`src/rtl/four_way_switch_sequencer.sv`:
```
// four_way_switch_sequencer
//
// Schedule controller for a one-input, four-output link switch. A table of
// (output port, packet count) entries is loaded while idle. On run, the
// sequencer steps through the table. It routes exactly the programmed number
// of packets to each port. One dead cycle (GAP) separates entries, so the
// switch setting never changes while the switch is enabled.
//
// Ports:
//   clock            sole clock
//   reset            asynchronous, active-low reset (also clears the table)
//   config_write     table write strobe, honoured only while idle
//   config_address   table entry to write
//   config_port      output port for the entry
//   config_count     packets for the entry; 0 marks end of schedule
//   run              level: start the schedule, or keep it running
//   loop             at end of schedule: 1 wraps to entry 0, 0 halts
//   observed_req     req of the switch input link
//   observed_ack     ack of the switch input link
//   enable           switch enable (registered)
//   setting          switch setting (registered)
//   busy             high whenever not idle
//   done             one-cycle pulse at normal end of schedule
//   entry_index      current table entry
module four_way_switch_sequencer #(
  parameter int DEPTH       = 8,
  parameter int COUNT_WIDTH = 8
) (
  input  logic                     clock,
  input  logic                     reset,
  input  logic                     config_write,
  input  logic [$clog2(DEPTH)-1:0] config_address,
  input  logic [1:0]               config_port,
  input  logic [COUNT_WIDTH-1:0]   config_count,
  input  logic                     run,
  input  logic                     loop,
  input  logic                     observed_req,
  input  logic                     observed_ack,
  output logic                     enable,
  output logic [1:0]               setting,
  output logic                     busy,
  output logic                     done,
  output logic [$clog2(DEPTH)-1:0] entry_index
);

  localparam int IW = $clog2(DEPTH);

  typedef enum logic [1:0] {
    S_IDLE  = 2'd0,
    S_GAP   = 2'd1,
    S_ROUTE = 2'd2
  } state_t;

  state_t r_state, w_state_next;

  logic [1:0]             r_port  [DEPTH];
  logic [COUNT_WIDTH-1:0] r_count [DEPTH];

  logic [IW-1:0]          r_index,   w_index_next;
  logic [COUNT_WIDTH-1:0] r_counter, w_counter_next;
  logic                   r_enable,  w_enable_next;
  logic [1:0]             r_setting, w_setting_next;
  logic                   r_done,    w_done_next;

  logic                   w_xfer;
  logic                   w_cfg_we;
  logic [IW-1:0]          w_index_plus1;
  logic [COUNT_WIDTH-1:0] w_counter_plus1;
  logic                   w_last_entry;

  assign w_xfer          = observed_req && observed_ack;
  assign w_cfg_we        = config_write && (r_state == S_IDLE);
  assign w_index_plus1   = r_index + 1'b1;
  assign w_counter_plus1 = r_counter + 1'b1;
  // The index+1 lookup wraps at DEPTH-1, but the first term masks that case.
  assign w_last_entry    = (r_index == IW'(DEPTH - 1)) ||
                           (r_count[w_index_plus1] == '0);

  // Schedule table. It is cleared by reset, so it is held in flops, not RAM.
  always_ff @(posedge clock or negedge reset) begin
    if (!reset) begin
      for (int i = 0; i < DEPTH; i++) begin
        r_port[i]  <= 2'd0;
        r_count[i] <= '0;
      end
    end else if (w_cfg_we) begin
      r_port[config_address]  <= config_port;
      r_count[config_address] <= config_count;
    end
  end

  always_ff @(posedge clock or negedge reset) begin
    if (!reset) begin
      r_state   <= S_IDLE;
      r_index   <= '0;
      r_counter <= '0;
      r_enable  <= 1'b0;
      r_setting <= 2'd0;
      r_done    <= 1'b0;
    end else begin
      r_state   <= w_state_next;
      r_index   <= w_index_next;
      r_counter <= w_counter_next;
      r_enable  <= w_enable_next;
      r_setting <= w_setting_next;
      r_done    <= w_done_next;
    end
  end

  // The setting is loaded on the edge that enters GAP. It is therefore already
  // valid during the dead cycle, and it is stable before enable rises.
  always_comb begin
    w_state_next   = r_state;
    w_index_next   = r_index;
    w_counter_next = r_counter;
    w_setting_next = r_setting;
    w_done_next    = 1'b0;
    case (r_state)
      S_IDLE: begin
        // A write in the same cycle as run defers the start by one cycle.
        if (run && !config_write) begin
          if (r_count[0] != '0) begin
            w_state_next   = S_GAP;
            w_index_next   = '0;
            w_counter_next = '0;
            w_setting_next = r_port[0];
          end else begin
            w_done_next = 1'b1;
          end
        end
      end
      S_GAP: begin
        w_state_next   = S_ROUTE;
        w_counter_next = '0;
      end
      S_ROUTE: begin
        if (w_xfer) begin
          if (w_counter_plus1 == r_count[r_index]) begin
            w_counter_next = '0;
            if (!w_last_entry) begin
              w_state_next   = S_GAP;
              w_index_next   = w_index_plus1;
              w_setting_next = r_port[w_index_plus1];
            end else if (loop) begin
              w_state_next   = S_GAP;
              w_index_next   = '0;
              w_setting_next = r_port[0];
            end else begin
              w_state_next = S_IDLE;
              w_index_next = '0;
              w_done_next  = 1'b1;
            end
          end else begin
            w_counter_next = w_counter_plus1;
          end
        end else if (!run) begin
          // A transfer takes precedence over abort. The abort is re-evaluated
          // on the next cycle.
          w_state_next   = S_IDLE;
          w_index_next   = '0;
          w_counter_next = '0;
        end
      end
      default: begin
        w_state_next = S_IDLE;
      end
    endcase
  end

  assign w_enable_next = (w_state_next == S_ROUTE);

  assign enable      = r_enable;
  assign setting     = r_setting;
  assign busy        = (r_state != S_IDLE);
  assign done        = r_done;
  assign entry_index = r_index;

endmodule

```
`config.mk`:
```
export PLATFORM = ihp-sg13g2
export DESIGN_NAME = four_way_switch_sequencer
export DESIGN_NICKNAME = d
export VERILOG_FILES = /design/src/rtl/four_way_switch_sequencer.sv
export SDC_FILE = /design/constraint.sdc
export NUM_CORES = 1
export LEC_CHECK = 0
export ABC_AREA = 1
export BUFFER_PORTS_ARGS = -buffer_cell sg13g2_buf_1
export CAP_MARGIN = 5
export CORE_MARGIN = 22
export CORE_UTILIZATION = 55
export DETAILED_ROUTE_END_ITERATION = 10
export PLACE_DENSITY_LB_ADDON = 0.15
export SLEW_MARGIN = 25
export SYNTH_ARGS = -nofsm -noshare
export SYNTH_HDL_FRONTEND = slang
export SYNTH_SLANG_ARGS = --single-unit
```
`constraint.sdc`:
```
create_clock -name clock -period 1.9 [get_ports clock]
set_clock_uncertainty 0.05 [all_clocks]
set_input_delay 0 -clock clock [delete_from_list [all_inputs] [get_ports clock]]
set_output_delay 0 -clock clock [all_outputs]
set_load 0.005 [all_outputs]
```
After elaboration in Yosys (flattened, before gate mapping)
Index checks and enable logic that the tools add are counted.
Storage, ports and cells
  flip-flop bits (word level): 97
  bits of input ports: 20
  output and inout bits: 8
  logic and storage cells: 108
Operators by class
  $add $sub $neg: 2
  magnitude comparators: 4
  equal/unequal tests: 12
  multiplexer cells: 50
  bitwise logic cells: 3
  reductions and logical operators: 15
Operator list (number)
  two-way mux 8 bit: 10
  bitwise mux 64 bit: 1
  binary-select mux 8 bit (select 3 bit): 2
  two-way mux 2 bit: 14
  demux 8 bit (select 3 bit): 1
  one-hot mux 8 bit (3 select lines): 1
  two-way mux 3 bit: 6
  bitwise mux 16 bit: 1
  >= comparator 4 bit (second input constant): 3
  NOT 3 -> 4 bit: 3
  inequality test 3 bit (second input constant): 3
  adder 8 x 1 -> 8 bit (second input constant): 1
  equality test 8 bit: 1
  zero test 8 bit: 1
  two-way mux 1 bit: 8
  nonzero test 8 bit: 1
  binary-select mux 2 bit (select 3 bit): 1
  demux 2 bit (select 3 bit): 1
  one-hot mux 2 bit (3 select lines): 1
  one-hot mux 3 bit (2 select lines): 1
  AND reduction 6 bit: 1
  AND reduction 5 bit: 1
  equality test 2 bit (second input constant): 2
  logical AND 1 bit: 4
  14 further kinds: 17

Logic depth before layout (Yosys ltp)
Gate-level depths: netlist (run 1).
  depth in word-level cells: 12
  depth in mapped cells: 17
  mapped depth without buffers: 16

Least setup slack after synthesis (run 1)
No wires, ideal clock.
  path type: register to register
  start point: register r_counter[0]
  end point: register r_index[2] (netlist: entry_index[2])
  library setup time: 0.118 ns
  arrival: 1.370 ns
  data required time: 1.732 ns
  slack: 0.362 ns
  cell stages (with the launch flop): 12
  path buffers: 2
  period minus slack after synthesis: 1.538 ns
  cells stage by stage: dfrbpq_1 -> buf_16 -> nand3_1 -> nor3_2 -> nand3_1 -> xnor2_1 -> xor2_1 -> nand3_1 -> nand2_2 -> buf_8 -> nand3_1 -> nand2_1
Between the ends
  longest elaborated chain between the ends: 4
RTL lines
  start: declaration: line 60  | logic [COUNT_WIDTH-1:0] r_counter, w_counter_next;
  start signal: assignment: line 103  | r_counter <= w_counter_next;
  adder 8 x 1 -> 8 bit: line 74  | assign w_counter_plus1 = r_counter + 1'b1;
  equality test 8 bit: line 138  | if (w_counter_plus1 == r_count[r_index]) begin
  inequality test 3 bit (no source line)
  AND reduction 5 bit (no source line)
  end signal: assignment: line 102  | r_index <= w_index_next;
  end: declaration: line 59  | logic [IW-1:0] r_index, w_index_next;
Every way passes these cells.
A chain may end at the register's enable or synchronous reset.

Final worst setup path (run 1)
  start point: register r_index[0] (netlist: entry_index[0])
  end point: register r_counter[5]
Between the ends
  longest elaborated chain between the ends: 8
RTL lines
  NOT 3 -> 4 bit (implied by the code): line 138
  binary-select mux 8 bit (select 3 bit): line 138
  two-way mux 8 bit (implied by the code) (2 in a row): line 138
  equality test 8 bit: line 138
  two-way mux 8 bit: line 138
  two-way mux 8 bit: line 137  | if (w_xfer) begin
  one-hot mux 8 bit (3 select lines): line 118  | case (r_state)
Every way passes these cells. The select of a mux whose other input is x is not followed.

==> results of run 1 <==
==> critical path: stages (launching register included) <==
cell and delay (ns):
dfrbpq_2 0.23, buf_2 0.13, buf_1 0.13, nand3_1 0.07
nor2b_1 0.12, nand2_1 0.13, nand2_1 0.09, nand2_1 0.07
nand2_1 0.05, nand2_1 0.06, nor2_1 0.07, nand3_1 0.13
nand2_2 0.10, buf_1 0.15, o21ai_1 0.08
==> metal layers <==
| layer | vias up | global-route usage, % | share of wire, % | wire [um] |
|---|---|---|---|---|
| Metal5 | - | 0 | 0.031 | 6 |
| Metal1 | 2345 | - | - | - |
| Metal4 | 2 | 0.404 | 4.7 | 923 |
| Metal2 | 2146 | 22.0 | 49 | 9650 |
| Metal3 | 145 | 14.3 | 46 | 8920 |
==> report_power, final <==
part / internal, uW / switching, uW
Sequential: 3960 / 471
Clock: 636 / 497
Combinational: 661 / 897
==> worst max path at each step <==
stage | start | endpoint | cells past startpoint
2_1_floorplan | r_counter[0] | entry_index[2] | 11
3_3_place_gp | entry_index[0] | setting[0] | 14
3_5_place_dp | entry_index[0] | r_counter[5] | 13
4_1_cts | entry_index[0] | r_counter[5] | 13
5_1_grt | entry_index[1] | enable | 13
6_report | entry_index[0] | r_counter[5] | 14
==> sequential cells by signal, indices dropped and copies added, names as in the netlist <==
signal       cells
r_counter        8
setting          2
r_port          16
enable           1
done             1
entry_index      3
r_count         64
r_state          1
==> timing repair <==
item / in CTS / in global routing
setup buffers: 0 / 1
hold endpoints to repair: 77 / 0
setup endpoints to repair: 0 / 15
gates resized for setup: 0 / 3
hold buffers: 21 / 0
==> per-stage QoR <==
step | utilization (%) | hold WS (ns)
floorplan | - | 0.0470
global placement | 57.8 | 0.174
detailed placement | 57.8 | 0.175
CTS | 62.2 | 0.00194
global route | 62.3 | 0.00922
finish | 62.3 | 0.00899
==> layout make-up <==
| type | count | area [um2] | area share [%] |
|---|---|---|---|
| clock buffer | 17 | 392 | 3.78 |
| inverter | 42 | 241 | 2.33 |
| timing repair buffer | 114 | 1080 | 10.4 |
| sequential | 96 | 4710 | 45.4 |
| multi-input combinational | 468 | 3960 | 38.2 |
==> cell families after synthesis <==
kind of cell    after synthesis
simple gates                330
buf+inv                      71
compound gates              126
flops                        96
xor+xnor                     12
==> cell usage after synthesis (all sizes together) <==
library cell  instances
nand3b                1
xnor2                 9
buf                  29
nand2b               11
nor4                  4
nand4                 1
and3                  1
a21oi                21
a22oi                10
inv                  42
and2                  1
o21ai                94
nor3                  6
nand3                44
dfrbpq               96
xor2                  3
nor2                 46
nand2               193
a21o                  1
nor2b                22
==> results.md, run 1 <==
* Initial DRC count at 326
* Hold Path End: r_count[44]
* Area growth from synthesis to layout at 12.2%
* Achievable Freq at 0.568 GHz
* Total grt overflow at 0
* Fin. Hold Viols at 0
* Io pins at 28
* Post-place setup slack at 0.118 ns
* Critical Path RT at 2.06 ns
* Initial antenna violation count at 0
* Rel. slew slack at 86.0%
* TritonCTS Sinks at 96
* Site Rows at 34
* Post-layout minimum cycle time at 1.76 ns
* Critical path class: flip-flop to flip-flop
* Worst r2r path cells at 14
* Yosys warns at 1
* DP Area at 0.00962 mm2
* Mux contribution to synthesized area at 0%
* WL per Instance at 26.4 um
* Inst Count DP at 698
* Share of the synthesized area in the top cell type at 50.8%
* Post-route DRC violation count at 0
* Synth area leaders: dfrbpq_1 (51%), nand2_1 (15%), o21ai_1 (9.2%)
* IO Port Bufs at 27
* Total Routing Usage GR at 8.94%
* Fillers at 889
* CTS root buf: buf_4
* CTS max path bufs at 2
* R2r setup slk at 0.14 ns
* Worst vdd ir at 0.00964 V
* Die ar. at 0.0302 mm2
* Final setup TNS at 0 ns
* Slew Viols, Final at 0
* Max-fanout violation count at 1
* # setup viols final at 0
* Final wirelength at 19.5 mm
* Final nets at 759
* Nature of the critical path endpoint: flip-flop
* Share of cells above drive strength 1 at 6.51%
* Max Cap Viol at 0
* Number of synthesized register bits at 96
* Detail Placement HPWL at 15.4 mm
* RSZ-0062 raised after global routing: false
* Hold-critical path depth at 4
* Simple-gate share of the synthesized area at 28.3%
* Well tap count at 0
* Largest family of logic cells by synthesized area: simple AND/OR/NAND/NOR gates
* CP max FO at 7
* Largest net degree at the start of global routing at 17
* ANT cells at 0
* DR vias at 4638
* Commonest non-fill, non-tap cells in the layout: nand2_1 (188), o21ai_1 (94), dfrbpq_1 (94)
* Final Cycle Share at 92.6%
* Power Density at 687 mW/mm2
* Final WS setup at 0.140 ns
* Worst setup SP type: flip-flop
* Avg Cell Area, Syn at 14.6 um2
* Synth Cell Area at 0.00925 mm2
* Sequential area share after synthesis at 50.8%
* Xor and xnor area share after synthesis at 1.88%
* Die W at 174 um
* Global-route wire length before repair at 30.7 mm
* Post-Synthesis Cells at 635
* Overall power at 7120 uW
* Synth cell types at 30
* Core Box Area at 0.0167 mm2
* R2r endpoint: r_counter[5]
* Failing checks: fanout limit
* Later-pin clock latency in the skew report at 0.34 ns
* Status: finished with violations
* Hold_sp: config_address[2]
* Worst Hold Class: input pin to flip-flop
* Leakage at 0.446 uW
* CTS clock-pin slew for the worst setup and hold paths at 0.04 ns
* Post-DRT Antenna Nets at 0
* Vias in the first global route at 4576
* Die H at 174 um
* CTS H-tree depth at 4
* Area leader, netlist: dfrbpq_1
* Non-filler cells, final at 737
* Worst Path Arrival at 1.92 ns
* Inserted Clock Buffers at 17
* Fin area at 0.0104 mm2
* Post-Syn Nets at 655
* TritonCTS clock tree: built
* Worst Tran Pin Value at 0.351 ns
* R2r startpoint: entry_index[0]
* Compound-Gate Fraction of Synth Area at 12.6%
* Leading cell type in the layout, fill and taps excluded: nand2_1
* Vias/cell at 6.29
* Initial core utilization at 55.5%
* 1st-pass router iterations at 5
* GP Congestion at 0.519
(Power assumes the default switching activity.)
==> run 2, diff against run 1 <==
Settings changed: PLACE_DENSITY set to 0.77, PLACE_DENSITY_LB_ADDON 0.15 to not set.
==> results.md, run 2 (synthesized netlist as in run 1, its figures left out) <==
* Status: finished with violations
* Failing checks: fanout limit
* Crit path launch: entry_index[0]
* 1st-pass router iterations at 4
* Crit-path max cell delay at 0.24 ns
* Worst Hold Class: input pin to flip-flop
* Final nets at 770
* Die H at 174 um
* Post-route DRC violation count at 0
* Worst vdd ir at 0.00484 V
* CTS root buf: buf_4
* Largest net degree at the start of global routing at 17
* Later-pin clock latency in the skew report at 0.34 ns
* Site Rows at 34
* Critical path class: flip-flop to flip-flop
* Top Layer Used: Metal5
* Fin. Hold Viols at 0
* WL Metal3 at 8.67 mm
* Worst Path Buf+Inv at 3
* Initial antenna violation count at 0
* Final WS setup at 0.117 ns
* Vias in the first global route at 4607
* Worst Tran Pin Value at 0.429 ns
* CTS clock-pin slew for the worst setup and hold paths at 0.04 ns
* Commonest non-fill, non-tap cells in the layout: nand2_1 (188), o21ai_1 (94), buf_1 (94)
* Routed length on Metal4 at 1.24 mm
* CP Depth at 16
* Critical Path RT at 2.05 ns
* Core Util, Final at 62.5%
* Top flop regs: r_count (64), r_port (16), r_counter (8)
* Global-route wire length before repair at 30.2 mm
* Final Cycle Share at 93.8%
* Share of cells above drive strength 1 at 6.42%
* Total Routing Usage GR at 8.68%
* Post-layout minimum cycle time at 1.78 ns
* Die ar. at 0.0302 mm2
* Io pins at 28
* Worst Path Arrival at 1.94 ns
* Detail Placement HPWL at 14.9 mm
* Max-fanout violation count at 1
* Most flops, register: r_count
* Initial DRC count at 357
* CP max FO at 6
* Post-place setup slack at 0.0717 ns
* Die W at 174 um
* Total grt overflow at 0
* IO Port Bufs at 27
* R2r startpoint: entry_index[0]
* Cells along the critical path: buf_2 -> nor2_2 -> buf_1 -> nand2_1 -> nand2_1 -> nor2b_1 -> nand2_1 -> nand2_1 -> nand2_1 -> nand2_1 -> nand2_2 -> nor2_2 -> nand3_1 -> nand2_2 -> buf_1 -> nand3_1
* Final wirelength at 19.4 mm
* TritonCTS clock tree: built
* Nature of the critical path endpoint: flip-flop
* Slowest-stage cell, CP: dfrbpq_2
* Achievable Freq at 0.561 GHz
* Worst setup SP type: flip-flop
* CP Capture Point: enable
* R2r endpoint: enable
* Leakage at 0.441 uW
* Well tap count at 0
* Worst r2r path cells at 16
* Max reg flops at 64
* Max Cap Viol at 0
* Core Box Area at 0.0167 mm2
* Inserted Clock Buffers at 17
* Most frequent cell on the critical path: nand2_1
* Initial core utilization at 55.5%
* # setup viols final at 0
* TritonCTS Sinks at 96
* Area growth from synthesis to layout at 12.6%
* WL per Instance at 26.0 um
* Leading cell type in the layout, fill and taps excluded: nand2_1
* Vias/cell at 6.46
* WL Metal2 at 9.48 mm
* Delay-heaviest family, CP: simple AND/OR/NAND/NOR gates
* R2r setup slk at 0.12 ns
* Post-DRT Antenna Nets at 0
* Rel. slew slack at 82.9%
* Power Density at 684 mW/mm2
* CTS max path bufs at 2
* Slew Viols, Final at 0
* ANT cells at 0
* CTS H-tree depth at 4
* DR vias at 4829
* GP Congestion at 0.522
==> run 2: timing repair <==
action / 4_1_cts / 5_1_grt
hold buffers: 17 / 0
endpoints found under the setup margin: 0 / 15
setup buffers: 0 / 12
endpoints found under the hold margin: 83 / 0
gates resized for setup: 0 / 8
==> run 2: worst min-delay path, delay by kind of cell <==
family	cells	cell delay [ns]
buf+inv	2	0.10
simple gates	5	0.27
==> run 2: layer usage <==
metal | vias to the layer above | GRT usage (%)
Metal5 | - | 0
Metal4 | 6 | 0.404
Metal3 | 200 | 13.8
Metal2 | 2246 | 21.5
Metal1 | 2377 | -
==> run 2: cell type report <==
class	instances	area [um2]
Sequential cell	96	4710
Fill cell	885	6240
Timing Repair Buffer	125	1110
Inverter	42	241
Multi-Input combinational cell	468	3960
Clock buffer	17	392
==> run 2: per-stage QoR <==
step / hold WS [ns] / instance area, um2 / setup TNS [ns] / std cells / power (uW)
finish: 0.0299 / 10400 / 0 / 748 / 7120
global placement: 0.174 / 9630 / 0 / 702 / 5860
detailed placement: 0.174 / 9630 / 0 / 702 / 5950
global route: 0.00644 / 10400 / -0.0153 / 748 / 7490
floorplan: 0.0470 / 9250 / 0 / 635 / 5450
CTS: 0.0103 / 10300 / 0 / 736 / 7100
==> run 2: worst min path at each step <==
stage | from | to | slack (ns) | cells after the start
2_1_floorplan | reset | done | 0.05 | 0
3_3_place_gp | done | done | 0.17 | 1
3_5_place_dp | done | done | 0.17 | 1
4_1_cts | observed_req | entry_index[0] | 0.01 | 7
5_1_grt | observed_req | entry_index[0] | 0.006 | 7
6_report | observed_req | entry_index[0] | 0.03 | 7
==> run 2: where the power goes <==
group	switching, uW	total [uW]	internal (uW)
combinational	903	1560	661
clock	487	1120	635
sequential	473	4440	3960
==> run 3, diff against run 2 <==
Settings changed: BUFFER_PORTS_ARGS -buffer_cell sg13g2_buf_1 to -buffer_cell sg13g2_buf_2.
==> results.md, run 3 (synthesized netlist as in run 1, its figures left out) <==
* Die W at 174 um
* Area growth from synthesis to layout at 13.1%
* Detail Placement HPWL at 15.1 mm
* Nature of the critical path endpoint: flip-flop
* CTS max path bufs at 2
* Total Routing Usage GR at 8.89%
* GP Congestion at 0.526
* Power Density at 685 mW/mm2
* Final setup TNS at 0 ns
* IO Port Bufs at 27
* Core Box Area at 0.0167 mm2
* Final nets at 763
* Worst Path Arrival at 1.95 ns
* Die H at 174 um
* Int Pwr at 5280 uW
* Rel. slew slack at 85.9%
* Switching share of total power at 26.3%
* Well tap count at 0
* Post-DRT Antenna Nets at 0
* Later-pin clock latency in the skew report at 0.34 ns
* Worst Tran Pin Value at 0.354 ns
* Global-route wire length before repair at 31.0 mm
* Critical Path RT at 2.06 ns
* Hold-critical path depth at 7
* Critical path class: flip-flop to flip-flop
* WL per Instance at 26.3 um
* Post-route DRC violation count at 0
* Die ar. at 0.0302 mm2
* R2r endpoint: done
* P_sw at 1880 uW
* Inserted Clock Buffers at 17
* Worst setup SP type: flip-flop
* Final Cycle Share at 94.3%
* Initial DRC count at 322
* Reg power frac at 62.1%
* Vias/cell at 6.41
* Final WS setup at 0.108 ns
* CP max FO at 7
* TritonCTS Sinks at 96
* ANT cells at 0
* CTS root buf: buf_4
* R2r setup slk at 0.11 ns
* Top flop regs: r_count (64), r_port (16), r_counter (8)
* Io pins at 28
* Max reg flops at 64
* Worst r2r path cells at 12
* Most flops, register: r_count
* CTS clock-pin slew for the worst setup and hold paths at 0.04 ns
* Vias in the first global route at 4599
* Fin. Hold Viols at 0
* Leakage at 0.446 uW
* TritonCTS clock tree: built
* Max Cap Viol at 0
* Hold_sp: observed_ack
* 1st-pass router iterations at 5
* Combinational power share at 22.2%
* Final wirelength at 19.5 mm
* RSZ-0062 raised after global routing: false
* Initial antenna violation count at 0
* Largest net degree at the start of global routing at 17
* Post-layout minimum cycle time at 1.79 ns
* Commonest non-fill, non-tap cells in the layout: nand2_1 (187), dfrbpq_1 (95), o21ai_1 (94)
* Share of cells above drive strength 1 at 9.72%
* Site Rows at 34
* Post-place setup slack at 0.103 ns
* Initial core utilization at 55.5%
* Hold Path End: entry_index[0]
* Worst vdd ir at 0.0106 V
* Achievable Freq at 0.558 GHz
* Total grt overflow at 0
* Status: finished with violations
* DR vias at 4752
* # setup viols final at 0
* Max-fanout violation count at 1
* Failing checks: fanout limit
* Worst Hold Class: input pin to flip-flop
* CTS H-tree depth at 4
* Slew Viols, Final at 0
* Leading cell type in the layout, fill and taps excluded: nand2_1
* Clock Power Share at 15.7%
* R2r startpoint: entry_index[1]
## run 3: cell types whose count changed in the layout (fill, tap and decap cells not counted)
cell,before,now
buf_1,94,56
buf_2,9,36
buf_4,6,3
buf_8,16,17
dfrbpq_1,93,95
dfrbpq_2,3,1
dlygate4sd3_1,17,23
nand2_1,188,187
nand2_2,5,6
## run 3: layout make-up
type                            instances  area, um2
Sequential cell                        96       4700
Multi-Input combinational cell        468       3960
Clock buffer                           17        392
Fill cell                             858       6190
Timing Repair Buffer                  118       1160
Inverter                               42        241
## run 3: worst max-delay path: stages, from the launching register on
cell and delay, ns:
dfrbpq_1 0.24, buf_1 0.13, buf_1 0.12, nor2_1 0.07, nand3_1 0.10, nand2b_1 0.06, nand2_1 0.07, nand2_1 0.06
nand3_1 0.09, nand2_2 0.08, nand3_1 0.09, dlygate4sd3_1 0.40, o21ai_1 0.09
## run 3: worst max path at each step
| stage | from | to | cells past startpoint |
|---|---|---|---|
| 2_1_floorplan | r_counter[0] | entry_index[2] | 11 |
| 6_report | entry_index[1] | done | 12 |
| 4_1_cts | entry_index[1] | enable | 12 |
| 5_1_grt | enable | r_port[1] | 6 |
| 3_3_place_gp | entry_index[1] | enable | 13 |
| 3_5_place_dp | entry_index[1] | enable | 12 |
## run 3: through the flow
step | power [uW] | hold WS [ns] | utilization (%) | std cells | instance area [um2]
2_1_floorplan | 5450 | 0.0470 | - | 635 | 9250
3_3_place_gp | 5910 | 0.169 | 58.0 | 698 | 9670
3_5_place_dp | 5990 | 0.173 | 58.0 | 698 | 9670
4_1_cts | 7140 | 0.0932 | 62.6 | 738 | 10400
5_1_grt | 7520 | 0.134 | 62.8 | 741 | 10500
6_report | 7160 | 0.131 | 62.8 | 741 | 10500
## run 3: timing repair
action,4_1_cts,5_1_grt
hold buffers,23,0
setup endpoints to repair,0,15
hold endpoints to repair,82,0
resized for setup,0,3
setup buffers,0,3
## run 3: power groups by stage
| stage | clock network [uW] | logic, uW | registers [uW] |
|---|---|---|---|
| finish | 1130 | 1590 | 4450 |
| detailed placement | 0 | 1530 | 4460 |
| global route | 1210 | 1790 | 4520 |
| global placement | 0 | 1460 | 4450 |
| CTS | 1130 | 1570 | 4440 |
| floorplan | 0 | 1190 | 4260 |
## run 3: metal layers
layer	wire length, um	vias up	global-route usage, %
Metal5	21	-	0
Metal4	1150	5	0.269
Metal3	8390	171	13.6
Metal2	9950	2211	22.9
Metal1	-	2365	-
